[config.mk]
export PLATFORM = ihp-sg13g2
export DESIGN_NAME = burst_master
export DESIGN_NICKNAME = d
export VERILOG_FILES = /design/src/rtl/burst_master.sv
export SDC_FILE = /design/constraint.sdc
export NUM_CORES = 1
export LEC_CHECK = 0
export BUFFER_PORTS_ARGS = -buffer_cell sg13g2_buf_2
export CORE_MARGIN = 24
export CORE_UTILIZATION = 52
export CTS_CLUSTER_DIAMETER = 60
export DETAILED_ROUTE_END_ITERATION = 10
export GPL_TIMING_DRIVEN = 0
export PLACE_DENSITY_LB_ADDON = 0.3
export SETUP_SLACK_MARGIN = 0.05
export SKIP_CTS_REPAIR_TIMING = 1
export SLEW_MARGIN = 10
export SYNTH_ARGS = -nofsm -noshare
export SYNTH_HDL_FRONTEND = slang
export SYNTH_SLANG_ARGS = --single-unit
export TNS_END_PERCENT = 5
[constraint.sdc]
create_clock -name clk -period 1.65 [get_ports clk]
set_input_delay 0.0825 -clock clk [delete_from_list [all_inputs] [get_ports clk]]
set_output_delay 0.0825 -clock clk [all_outputs]
set_load 0.01 [all_outputs]
[src/rtl/burst_master.sv]
// Single-burst bus master: takes one read/write command, runs the AR/R or AW/W/B
// handshakes against the slave, and reports completion with a 2-bit status.
//   state  | meaning
//   S_IDLE | waiting for a command, cmd_ready high
//   S_AR   | read address offered
//   S_R    | collecting read beats
//   S_AW   | write address offered
//   S_W    | streaming write bytes straight through to the bus
//   S_B    | waiting for write response
//   S_DONE | one-cycle completion pulse with status
module burst_master #(
    parameter int unsigned TIMEOUT  = 255,
    parameter bit          ID_CHECK = 1'b1
) (
    input  logic        clk,
    input  logic        rst,
    input  logic        cmd_valid,
    output logic        cmd_ready,
    input  logic        cmd_write,
    input  logic [7:0]  cmd_addr,
    input  logic [3:0]  cmd_len,
    input  logic [3:0]  cmd_id,
    input  logic        wr_valid,
    input  logic [7:0]  wr_data,
    output logic        wr_ready,
    output logic        rd_valid,
    output logic [7:0]  rd_data,
    output logic        rd_err,
    output logic        done,
    output logic [1:0]  status,
    output logic        ARVALID,
    input  logic        ARREADY,
    output logic [15:0] IN,
    input  logic        RVALID,
    output logic        RREADY,
    input  logic        RLAST,
    input  logic [8:0]  OUT,
    output logic        AWVALID,
    input  logic        AWREADY,
    output logic [11:0] AWIN,
    output logic        WVALID,
    input  logic        WREADY,
    output logic        WLAST,
    output logic [7:0]  WDATA,
    input  logic        BVALID,
    output logic        BREADY,
    input  logic [4:0]  BRESP
);

    typedef enum logic [2:0] {S_IDLE, S_AR, S_R, S_AW, S_W, S_B, S_DONE} state_t;

    state_t      state, state_n;
    logic [7:0]  addr_q;
    logic [3:0]  len_q, id_q;
    logic [3:0]  beat, beat_n, beat_inc;
    logic [15:0] tcnt, tcnt_n;
    logic        slv_err, slv_n, prot_err, prot_n, tmo, tmo_n;
    logic        latch, tick, in_w, w_last;
    logic [1:0]  status_n;

    assign in_w   = (state == S_W);
    assign w_last = (beat == len_q - 4'd1);

    always_comb begin
        state_n  = state;
        beat_n   = beat;
        beat_inc = beat + 4'd1;
        tcnt_n   = tcnt;
        slv_n    = slv_err;
        prot_n   = prot_err;
        tmo_n    = tmo;
        latch    = 1'b0;
        tick     = 1'b0;
        unique case (state)
            S_IDLE: if (cmd_valid) begin
                latch  = 1'b1;
                beat_n = '0;
                tcnt_n = '0;
                slv_n  = 1'b0;
                prot_n = 1'b0;
                tmo_n  = 1'b0;
                if (cmd_len == 4'd0) begin
                    prot_n  = 1'b1;
                    state_n = S_DONE;
                end else begin
                    state_n = cmd_write ? S_AW : S_AR;
                end
            end
            S_AR: if (ARREADY) begin
                state_n = S_R;
                tcnt_n  = '0;
            end else tick = 1'b1;
            S_R: if (RVALID) begin
                beat_n = beat_inc;
                tcnt_n = '0;
                if (OUT[0]) slv_n = 1'b1;
                // Either end marker closes the burst; they must coincide.
                if (RLAST || beat_inc == len_q) begin
                    state_n = S_DONE;
                    if (!(RLAST && beat_inc == len_q)) prot_n = 1'b1;
                end
            end else tick = 1'b1;
            S_AW: if (AWREADY) begin
                state_n = S_W;
                tcnt_n  = '0;
            end else tick = 1'b1;
            S_W: if (wr_valid && WREADY) begin
                beat_n = beat_inc;
                tcnt_n = '0;
                if (w_last) state_n = S_B;
            end else tick = 1'b1;
            S_B: if (BVALID) begin
                if (BRESP[4]) slv_n = 1'b1;
                if (ID_CHECK && BRESP[3:0] != id_q) prot_n = 1'b1;
                state_n = S_DONE;
            end else tick = 1'b1;
            S_DONE: state_n = S_IDLE;
            default: state_n = S_IDLE;
        endcase
        if (tick) begin
            if (TIMEOUT != 0 && 32'(tcnt) == TIMEOUT - 1) begin
                tmo_n   = 1'b1;
                state_n = S_DONE;
            end else begin
                tcnt_n = tcnt + 16'd1;
            end
        end
        status_n = tmo_n ? 2'b11 : prot_n ? 2'b10 : slv_n ? 2'b01 : 2'b00;
    end

    always_ff @(posedge clk or posedge rst) begin
        if (rst) begin
            state    <= S_IDLE;
            addr_q   <= '0;
            len_q    <= '0;
            id_q     <= '0;
            beat     <= '0;
            tcnt     <= '0;
            slv_err  <= 1'b0;
            prot_err <= 1'b0;
            tmo      <= 1'b0;
            status   <= 2'b00;
            rd_valid <= 1'b0;
            rd_data  <= '0;
            rd_err   <= 1'b0;
        end else begin
            state    <= state_n;
            beat     <= beat_n;
            tcnt     <= tcnt_n;
            slv_err  <= slv_n;
            prot_err <= prot_n;
            tmo      <= tmo_n;
            if (latch) begin
                addr_q <= cmd_addr;
                len_q  <= cmd_len;
                id_q   <= cmd_id;
            end
            if (state_n == S_DONE) status <= status_n;
            rd_valid <= (state == S_R) && RVALID;
            if ((state == S_R) && RVALID) begin
                rd_data <= OUT[8:1];
                rd_err  <= OUT[0];
            end
        end
    end

    assign cmd_ready = (state == S_IDLE);
    assign ARVALID   = (state == S_AR);
    assign RREADY    = (state == S_R);
    assign AWVALID   = (state == S_AW);
    assign BREADY    = (state == S_B);
    assign done      = (state == S_DONE);
    assign IN        = {addr_q, len_q, id_q};
    assign AWIN      = {addr_q, id_q};
    // Write data path is a combinational pass-through while in S_W.
    assign WVALID    = in_w & wr_valid;
    assign WDATA     = in_w ? wr_data : 8'h00;
    assign WLAST     = in_w & w_last;
    assign wr_ready  = in_w & WREADY;

endmodule

==> metrics.md, run 1 <==
| Metric | Value |
|---|---|
| Status | finished, final reports clean |
| Vias in the first global route | between 2000 and 3000 |
| Syn Nets | 360 |
| Final setup TNS | 0 ns |
| Pins over their fanout limit | 0 |
| Tightest Pin Transition | 0.3030 ns |
| Layout Area Growth over Synthesis | 24.81% |
| Iter 0 DRT Violations | 177 |
| Synthesized area per cell | 17.22 µm² |
| Cell area after synthesis | 5354 µm² |
| P_leak | 249.7 nW |
| Slew HR | 87.92% |
| Slew Viols, Final | 0 |
| Final wirelength | about 12000 µm |
| Clk root buf | buf_4 |
| CTS Buffer Depth | 2 |
| CP max FO | 8 |
| Crit. End Element | flip-flop |
| Worst R2R Start | state[1] |
| Global-route wire length before repair | 18710 µm |
| Synth top area share | 49.41% |
| DP Wirelength | a little over 10000 µm |
| Antenna Nets Post-Route | 0 |
| Clock sinks | 54 |
| RR Endpoint | tcnt[6] |
| Top FF cell, synth | dfrbpq_1 |
| FP Rows | 26 |
| Maximum vdd drop | 10.14 mV |
| Worst Hold End | rd_data[1] |
| Synthesized flop and latch total | 54 |
| CP Class | flip-flop to flip-flop |
| Via/cell ratio | a little under 6 |
| Fmax | 0.6530 GHz |
| Post-route setup slack | 0.1185 ns |
| Ports | around 110 |
| Post-synth top cells | 54 x dfrbpq_1, 35 x o21ai_1, 31 x mux2_1, 22 x and2_1, 20 x nand2_1 |
| Number of port buffers | 105 |
| Max Cap Violations | 0 |
| WL/cell | 26.90 µm |
| Distinct cells, synth | 33 |
| H-tree levels | 3 |
| Largest cells by area after synthesis | dfrbpq_1 49%, mux2_1 11%, o21ai_1 5.9% |
| Share of cells above drive strength 1 | 30.55% |
| Starting density of the core | 53.79% |
| Die Width | 149.5 µm |
| Pwr/cell area | ~800 nW/µm² |
| HP Class | primary input to flip-flop |
| Post-synthesis sequential area ratio | 49.41% |
| CTS tree | built |
| Initial antenna violation count | 0 |
| Fin nets | 504 |
| Mux cell area share after synthesis | 10.51% |
| Hold Vio Cnt, Final | 0 |
| Synthesis Warnings | 1 |
| XOR/XNOR Fraction of Synth Area | 1.898% |
| Die height | approximately 150 µm |
| Simple-gate area share of the yosys netlist | 21.72% |
| Layout Skew | ~0.0036 ns |
| RSZ-0062 raised after global routing | true |
| CTS clk-pin slew, worst paths | 0.05 ns |
| Placement Setup Slack | -0.1822 ns |
| Post-Synthesis Cells | 311 |
| Overall power | 5.206 mW |
| Synth area leader | dfrbpq_1 |
| Initial DRT Pass Iterations | 4 |
| Largest family of logic cells by synthesized area | simple AND/OR/NAND/NOR gates |
| Worst EP required | 1.75 ns |
| Final min period | 1.531 ns |
| Reg2Reg Setup Slack | 0.12 ns |
| Die area | 22340 µm² |
| Global-route usage over all layers | 7.609% |
| Type of origin of the critical path | flip-flop |
| CTS Buf Count | 9 |
| Compound-gate portion of the synthesized area | 9.554% |
| Crit path arrival time | 1.63 ns |
| Top-count cell post-synth | dfrbpq_1 |
| Tapcell Cnt | 0 |
| Worst Hold Depth | 2 |
| DRC viols | 0 |
| N_diodes | 0 |
| FF-to-FF path depth | 12 |
| Final setup violation count | 0 |
| Placer Congestion | 0.6016 |
| Largest net degree at the start of global routing | 9 |
| Hold_sp | OUT[2] |
| Core footprint | 9954 µm² |
| Via count | 2648 |
| Worst skew pair latency | about 0.23 ns |
| Worst hold slack | a little over 0.04 ns |
| Fin crit share | between 90% and 100% |
| Grt ovf | 0 |
[placed cells by master (no fill, tap or decap), drive strengths merged]
cell / Yosys / layout
nand3b: 1 / 1
o21ai: 35 / 35
nor2b: 6 / 6
mux2: 31 / 31
and2: 22 / 22
xnor2: 2 / 2
nand4: 6 / 6
or2: 8 / 8
and4: 2 / 2
nand2: 21 / 21
a21o: 1 / 1
or4: 1 / 1
or3: 2 / 2
nor3: 9 / 9
inv: 13 / 15
a21oi: 12 / 12
nor2: 16 / 16
nand2b: 8 / 8
buf: 26 / 168
a221oi: 2 / 2
and3: 2 / 2
dfrbpq: 54 / 54
xor2: 5 / 5
nand3: 17 / 17
a22oi: 4 / 4
nor4: 5 / 5
[flip-flops by register name (all words and copies together) (netlist names)]
register	flops
addr_q	8
beat	4
state	3
tmo	1
rd_valid	1
slv_err	1
tcnt	16
rd_data	8
status	2
prot_err	1
id_q	4
len_q	4
rd_err	1
[per-layer routing]
metal,up-vias,global-route usage [%],routed length (µm)
Metal1,1398,-,-
Metal2,1190,20.29,6654
Metal3,60,11.21,5293
Metal4,0,0,291
Metal5,-,0,0
[power breakdown]
group | switching, mW | internal (mW)
Clock | 0.269 | 0.205
Combinational | 1.03 | 1.11
Sequential | 0.212 | 2.38
[final cells by class]
cell class	count	area, µm²
Buffer	26	299.4
Multi-Input combinational cell	218	2339
Fill cell	483	3271
Clock buffer	9	130.6
Clock inverter	2	10.89
Sequential cell	54	2649
Inverter	13	70.76
Timing Repair Buffer	133	1183
[through the flow]
| step | instances | instance area (µm²) | util, % |
|---|---|---|---|
| global placement | 416 | 6307 | 63.36 |
| finish | 455 | 6682 | 67.13 |
| floorplan | 311 | 5354 | - |
| CTS | 449 | 6608 | 66.39 |
| detailed placement | 438 | 6467 | 64.97 |
| global route | 455 | 6682 | 67.13 |
[critical path: stages, from the launching register on]
cell and delay (ns):
dfrbpq_2 0.21, buf_8 0.08, buf_2 0.11, nor2b_2 0.06, a22oi_1 0.12, mux2_1 0.13, buf_4 0.09, buf_2 0.11
and2_1 0.10, buf_4 0.09, buf_4 0.11, a21oi_1 0.05, o21ai_1 0.12
[how the worst max path moves through the flow]
stage               startpoint        end  slack [ns]  cells past startpoint
finish                state[1]    tcnt[6]        0.12                     12
global placement           rst   state[0]        0.04                      2
CTS                   state[2]    tcnt[6]       -0.21                     12
global route          state[1]    tcnt[6]        0.01                     12
floorplan                  rst  addr_q[0]        0.41                      1
detailed placement    state[2]    tcnt[6]       -0.18                     12
[cells by family after synthesis]
logic type | Yosys count
mux | 31
buf+inv | 39
simple gates | 126
flops | 54
compound gates | 54
xor+xnor | 7
(Power assumes the default switching activity.)
==> inputs of run 2 (changes only) <==
--- a/config.mk
+++ b/config.mk
@@ -6,11 +6,12 @@
 export NUM_CORES = 1
 export LEC_CHECK = 0
+export ABC_AREA = 1
 export BUFFER_PORTS_ARGS = -buffer_cell sg13g2_buf_2
 export CORE_MARGIN = 24
-export CORE_UTILIZATION = 52
+export CORE_UTILIZATION = 51
 export CTS_CLUSTER_DIAMETER = 60
 export DETAILED_ROUTE_END_ITERATION = 10
 export GPL_TIMING_DRIVEN = 0
-export PLACE_DENSITY_LB_ADDON = 0.3
+export PLACE_DENSITY = 0.89
 export SETUP_SLACK_MARGIN = 0.05
 export SKIP_CTS_REPAIR_TIMING = 1
==> constraint.sdc (replaced) <==
create_clock -name clk -period 1.65 [get_ports clk]
set_input_delay 0.0825 -clock clk [delete_from_list [all_inputs] [get_ports clk]]
set_output_delay 0.0825 -clock clk [all_outputs]
set_load 0.02 [all_outputs]
==> run 2 against run 1 <==
Effect of this change:
- synthesized area fell by 5.0%
- total power fell by 2.0%
- largest power group unchanged
- combinational power fell by 5%
- largest cell class unchanged
- design area fell by 4.0%
- critical endpoint is now tcnt[13]
- critical path depth rose by 2
==> metrics.md, run 2 <==
| Metric | Value |
|---|---|
| Status | finished, final reports clean |
| Post-synthesis sequential area ratio | roughly 52% |
| Clock sinks | 54 |
| Cell area after synthesis | 5088 µm² |
| Top FF cell, synth | dfrbpq_1 |
| Pwr/cell area | 795.7 nW/µm² |
| Final min period | 1.554 ns |
| Layout Area Growth over Synthesis | 26.03% |
| Compound-gate portion of the synthesized area | ~7.5% |
| Placement Setup Slack | -0.08720 ns |
| CTS Buf Count | 9 |
| Layout Skew | 0.004177 ns |
| Maximum vdd drop | just over 8 mV |
| Final setup violation count | 0 |
| Number of flip-flops in the largest register | 16 |
| Die height | 147.9 µm |
| Top-count cell post-synth | dfrbpq_1 |
| Post-Synthesis Cells | 314 |
| Via/cell ratio | roughly 5.5 |
| Synthesized area per cell | 16.20 µm² |
| Distinct cells, synth | 28 |
| Hold_sp | cmd_addr[5] |
| Worst R2R Start | state[0] |
| Reg2Reg Setup Slack | a little under 0.1 ns |
| Worst Hold Depth | 2 |
| Fin nets | 508 |
| FP Rows | 25 |
| N_diodes | 0 |
| Final wirelength | roughly 11000 µm |
| DP Area | 6156 µm² |
| Largest cells by area after synthesis | dfrbpq_1 52%, mux2_1 8.9%, nand2_1 5.4% |
| Iter 0 DRT Violations | 129 |
| FF-to-FF path depth | 14 |
| Synth area leader | dfrbpq_1 |
| RSZ-0062 raised after global routing | true |
| Syn Nets | 363 |
| Metal3 usage | 11.23% |
| Number of port buffers | 105 |
| Worst Hold End | addr_q[5] |
| WL/cell | 24.95 µm |
| Initial antenna violation count | 0 |
| Global-route usage over all layers | ~7% |
| CP Class | flip-flop to flip-flop |
| Fmax | 0.6436 GHz |
| Clk root buf | buf_4 |
| Largest Register | tcnt |
| Fin crit share | 94.17% |
| Post-synth top cells | 54 x dfrbpq_1, 38 x inv_1, 38 x nand2_1, 29 x nor2_1, 25 x mux2_1 |
| H-tree levels | 3 |
| Synthesis Warnings | 1 |
| Via count | 2507 |
| Final setup TNS | 0 ns |
| Vias in the first global route | 2664 |
| CP max FO | 8 |
| Share of cells above drive strength 1 | 28.98% |
| DRC viols | 0 |
| Fillers | 470 |
| Worst hold slack | 0.04237 ns |
| Die area | 21870 µm² |
| Worst EP required | 1.77 ns |
| Grt ovf | 0 |
| CP max-delay cell | dfrbpq_2 |
| CP max stage delay | 0.23 ns |
| P_leak | 225.5 nW |
| HP Class | primary input to flip-flop |
| Metal4 Wirelength | about 200 µm |
| XOR/XNOR Fraction of Synth Area | 2.853% |
| Simple-gate area share of the yosys netlist | 21.36% |
| Worst skew pair latency | 0.23 ns |
| Metal3 routed WL | 5290 µm |
| DP Cell Count | 435 |
| GR Util Metal4 | 0% |
| Max Cap Violations | 0 |
| Metal2 GRT Util | 17.89% |
| RR Endpoint | tcnt[13] |
| CTS Buffer Depth | 2 |
| Placer Congestion | 0.6374 |
| Slew HR | approximately 87% |
| Synthesized flop and latch total | 54 |
| Largest family of logic cells by synthesized area | simple AND/OR/NAND/NOR gates |
| Layer with the highest usage | Metal2 |
| Pins over their fanout limit | 0 |
| Crit path arrival time | roughly 1.7 ns |
| Global-route wire length before repair | 17470 µm |
| CTS clk-pin slew, worst paths | 0.05 ns |
| Tapcell Cnt | 0 |
| Hold Vio Cnt, Final | 0 |
| Ports | about 110 |
| Commonest non-fill, non-tap cell in the layout | buf_2 |
| Finished Cell Area | 6412 µm² |
| Metal2 wire length | 5938 µm |
| CTS tree | built |
| DP Wirelength | 9620 µm |
| Tightest Pin Transition | 0.3327 ns |
| Slew Viols, Final | 0 |
| Post-route setup slack | 0.09616 ns |
| Core footprint | 9435 µm² |
| Layout Cells excl Fill | around 460 |
| Most frequent cells in the layout | 109 x buf_2, 51 x dfrbpq_1, 42 x buf_1 |
| Starting density of the core | roughly 54% |
| Largest regs | tcnt: 16 flops, addr_q: 8 flops, rd_data: 8 flops |
| Mux cell area share after synthesis | 8.916% |
| Worst-path cell chain | inv_4, nor2_2, nand3_1, nand2_1, nor2b_2, nand2_2, buf_8, buf_2, nand4_1, buf_2, nor3_2, buf_1, buf_1, o21ai_1 |
| Largest net degree at the start of global routing | 9 |
| Type of origin of the critical path | flip-flop |
| Synth top area share | 52.00% |
| Initial DRT Pass Iterations | 4 |
| Antenna Nets Post-Route | 0 |
| Die Width | 147.9 µm |
| Crit. End Element | flip-flop |
==> run 2: changes by cell type in the layout (fill, tap and decap cells not counted), sizes merged, moves of 5 or more <==
cell | previous run | this run
nor3 | 9 | 14
buf | 168 | 161
nand2 | 21 | 39
nor2b | 6 | 17
o21ai | 35 | 12
mux2 | 31 | 25
nor2 | 16 | 32
and2 | 22 | 1
inv | 15 | 42
nand3 | 17 | 11
or2 | 8 | 0
==> run 2: cell type report <==
class                           count  area, µm²  share of cell area (%)
Multi-Input combinational cell    202       2074                   32.34
Clock inverter                      2      10.89                  0.1698
Inverter                           40      228.6                   3.565
Clock buffer                        9      130.6                   2.037
Sequential cell                    54       2651                   41.34
Timing Repair Buffer              134       1170                   18.25
Buffer                             18      147.0                   2.292
==> run 2: how the worst max path moves through the flow <==
stage	slack (ns)	startpoint	cells after the start	end
after CTS	-0.11	state[0]	13	tcnt[15]
final	0.1	state[0]	14	tcnt[13]
after floorplan	0.35	state[0]	11	tcnt[14]
after detailed placement	-0.09	state[0]	13	tcnt[15]
after global routing	-0.007	state[0]	14	tcnt[13]
after global placement	0.02	rst	2	rd_valid
==> run 2: cells by family after synthesis <==
family / after synthesis
XOR/XNOR: 10
AND/OR/NAND/NOR: 128
buffers and inverters: 58
AO/OA/AOI/OAI: 39
multiplexers: 25
flip-flops: 54
==> run 2: critical path: cells and delay by family, from the launching register on <==
kind	cells	cell delay, ns
compound gates	1	0.06
flops	1	0.23
buf+inv	6	0.52
simple gates	7	0.62
==> run 2: through the flow <==
step | utilization [%] | power (mW)
2_1_floorplan | - | 3.856
3_3_place_gp | 64.02 | 4.537
3_5_place_dp | 65.25 | 4.636
4_1_cts | 66.75 | 5.109
5_1_grt | 67.96 | 5.406
6_report | 67.96 | 5.102
==> run 2: power by group <==
part           internal [mW]  total [mW]  switching [mW]
Clock                  0.205       0.475           0.270
Sequential              2.39        2.60           0.211
Combinational          0.896        2.03            1.13
Total                   3.49        5.10            1.61
==> run 2: routing by layer <==
layer,up-vias,part of all wire (%)
Metal1,1354,-
Metal2,1121,52
Metal3,30,46
Metal4,2,1.7
Metal5,-,0.23
==> inputs of run 3 (changes only) <==
Settings changed: SETUP_SLACK_MARGIN 0.05 to 0.5.
==> run 3 against run 2 <==
Effect of this change:
- sequential share of layout area fell by 1.3 points
- design area rose by 3.3%
- total power rose by 6.8%
- utilization rose by 2.2 points
- critical path depth did not move
- fmax rose by 6.7%
- die area did not move
- wire length rose by 2.8%
- highest routed layer is now Metal4
- combinational power rose by 14%
- hold slack got worse by 0.014 ns
- flip-flop and latch count did not move
- count of clock-buffer cells in the layout rose by 5
==> metrics.md, run 3 (synthesis gave the netlist of run 2 again) <==
| Metric | Value |
|---|---|
| CP max stage delay | 0.22 ns |
| WL/cell | 24.89 µm |
| DRC viols | 0 |
| Core footprint | roughly 9400 µm² |
| CTS tree | built |
| Most frequent CP cell | nand2_1 |
| Largest Register | tcnt |
| Placer Congestion | 0.6434 |
| Ports | 106 |
| Die Width | roughly 150 µm |
| Pwr/cell area | 823.0 nW/µm² |
| Via/cell ratio | 5.455 |
| Grt ovf | 0 |
| Fmax | about 0.69 GHz |
| Initial antenna violation count | 0 |
| HP Class | primary input to flip-flop |
| Commonest non-fill, non-tap cell in the layout | buf_2 |
| Hold_sp | cmd_addr[5] |
| Layout Skew | 0.007870 ns |
| WP buf/inv | 4 |
| Number of flip-flops in the largest register | 16 |
| Global-route usage over all layers | ~7.3% |
| Antenna Nets Post-Route | 0 |
| Worst skew pair latency | 0.24 ns |
| Final wirelength | ~12000 µm |
| Worst EP required | 1.78 ns |
| Fin crit share | 88.23% |
| Metal4 Wirelength | 501 µm |
| Finished Cell Area | 6623 µm² |
| Iter 0 DRT Violations | about 210 |
| Starting density of the core | a little over half |
| Tapcell Cnt | 0 |
| Status | finished, final reports clean |
| N_diodes | 0 |
| P_leak | 222.1 nW |
| Final setup violation count | 0 |
| Largest regs | tcnt: 16 flops, addr_q: 8 flops, rd_data: 8 flops |
| Crit. End Element | flip-flop |
| Fin nets | 517 |
| Slew HR | 87.98% |
| CP max FO | 4 |
| Vias in the first global route | approximately 2700 |
| DP Wirelength | 9515 µm |
| Type of origin of the critical path | flip-flop |
| Hold Vio Cnt, Final | 0 |
| Overall power | 5.450 mW |
| H-tree levels | 3 |
| Most frequent cells in the layout | 106 x buf_2, 55 x buf_1, 51 x dfrbpq_1 |
| Global-route wire length before repair | 17670 µm |
| Fillers | 430 |
| CTS clk-pin slew, worst paths | 0.05 ns |
| Slew Viols, Final | 0 |
| Die height | 147.9 µm |
| Number of port buffers | 105 |
| Tightest Pin Transition | 0.3015 ns |
| Largest delay share family, worst path | simple AND/OR/NAND/NOR gates |
| CP max-delay cell | dfrbpq_2 |
| Worst R2R Start | state[0] |
| Metal3 routed WL | 5351 µm |
| Max Cap Violations | 0 |
| Initial DRT Pass Iterations | 4 |
| Worst-path cell chain | inv_4, nor2_2, nand3_1, nand2_1, nor2b_2, nand2_2, buf_8, buf_16, nand4_1, buf_2, nor3_2, nand3_1, nand2_1, nand2_1 |
| Pins over their fanout limit | 0 |
| Final setup TNS | 0 ns |
| Largest net degree at the start of global routing | 9 |
| Maximum vdd drop | ~9.3 mV |
| RSZ-0062 raised after global routing | true |
| CTS Buffer Depth | 2 |
| FP Rows | 25 |
| CP Class | flip-flop to flip-flop |
| Share of cells above drive strength 1 | 29.18% |
| Clock sinks | 54 |
| Layout Area Growth over Synthesis | 30.17% |
| DP Area | approximately 6200 µm² |
| Clk root buf | buf_4 |
| Worst Setup SP | state[0] |
| Post-route setup slack | 0.1943 ns |
| CTS Buf Count | 9 |
| Placement Setup Slack | -0.04040 ns |
| Metal2 wire length | 5918 µm |
| Via count | around 2600 |
| Die area | 21870 µm² |
| Final min period | 1.456 ns |
| Crit path arrival time | 1.59 ns |
==> run 3: changes by cell type in the layout (fill, tap and decap cells not counted), sizes merged <==
cell / delta
buf: +14
==> run 3: cell type report <==
type	count	area [µm²]	share of cell area [%]
Clock buffer	14	166.9	2.521
Multi-Input combinational cell	202	2087	31.51
Buffer	18	163.3	2.466
Inverter	40	230.4	3.479
Timing Repair Buffer	143	1314	19.84
Clock inverter	2	10.89	0.1644
Sequential cell	54	2651	40.03
==> run 3: stage by stage <==
step / utilization (%) / instances / hold slack (ns)
2_1_floorplan: - / 314 / 0.2117
3_3_place_gp: 64.12 / 419 / 0.2714
3_5_place_dp: 65.27 / 434 / 0.2752
4_1_cts: 67.15 / 450 / 0.01740
5_1_grt: 70.19 / 473 / 0.002391
6_report: 70.19 / 473 / 0.02825
==> run 3: power by group <==
| group | internal, mW | switching [mW] |
|---|---|---|
| logic | 1.10 | 1.21 |
| clock network | 0.239 | 0.296 |
| registers | 2.39 | 0.217 |
| total | 3.73 | 1.72 |
==> run 3: path summary, 6_finish.rpt <==
path | cells past startpoint | end | slack [ns]
setup / recovery | 14 | tcnt[15] | 0.19
hold / removal | 2 | addr_q[5] | 0.03
setup reg to reg | 14 | tcnt[15] | 0.19
hold reg to reg | 2 | tcnt[3] | 0.31
max in group asynchronous | 5 | beat[1] | 0.93
min in group asynchronous | 3 | tcnt[15] | 0.19
==> run 3: worst register-to-register path, stage by stage, from the launching register on <==
cell and delay (ns):
dfrbpq_2 0.22, inv_4 0.04, nor2_2 0.09, nand3_1 0.12
nand2_1 0.07, nor2b_2 0.04, nand2_2 0.05, buf_8 0.08
buf_16 0.06, nand4_1 0.11, buf_2 0.12, nor3_2 0.11
nand3_1 0.13, nand2_1 0.06, nand2_1 0.04
==> run 3: per-layer routing <==
layer / track usage (%) / up-vias / share of wire (%)
Metal2: 18.34 / 1122 / 50
Metal4: 0.06322 / 0 / 4.3
Metal3: 11.46 / 71 / 45
Metal1: - / 1387 / -
Metal5: 0 / - / 0
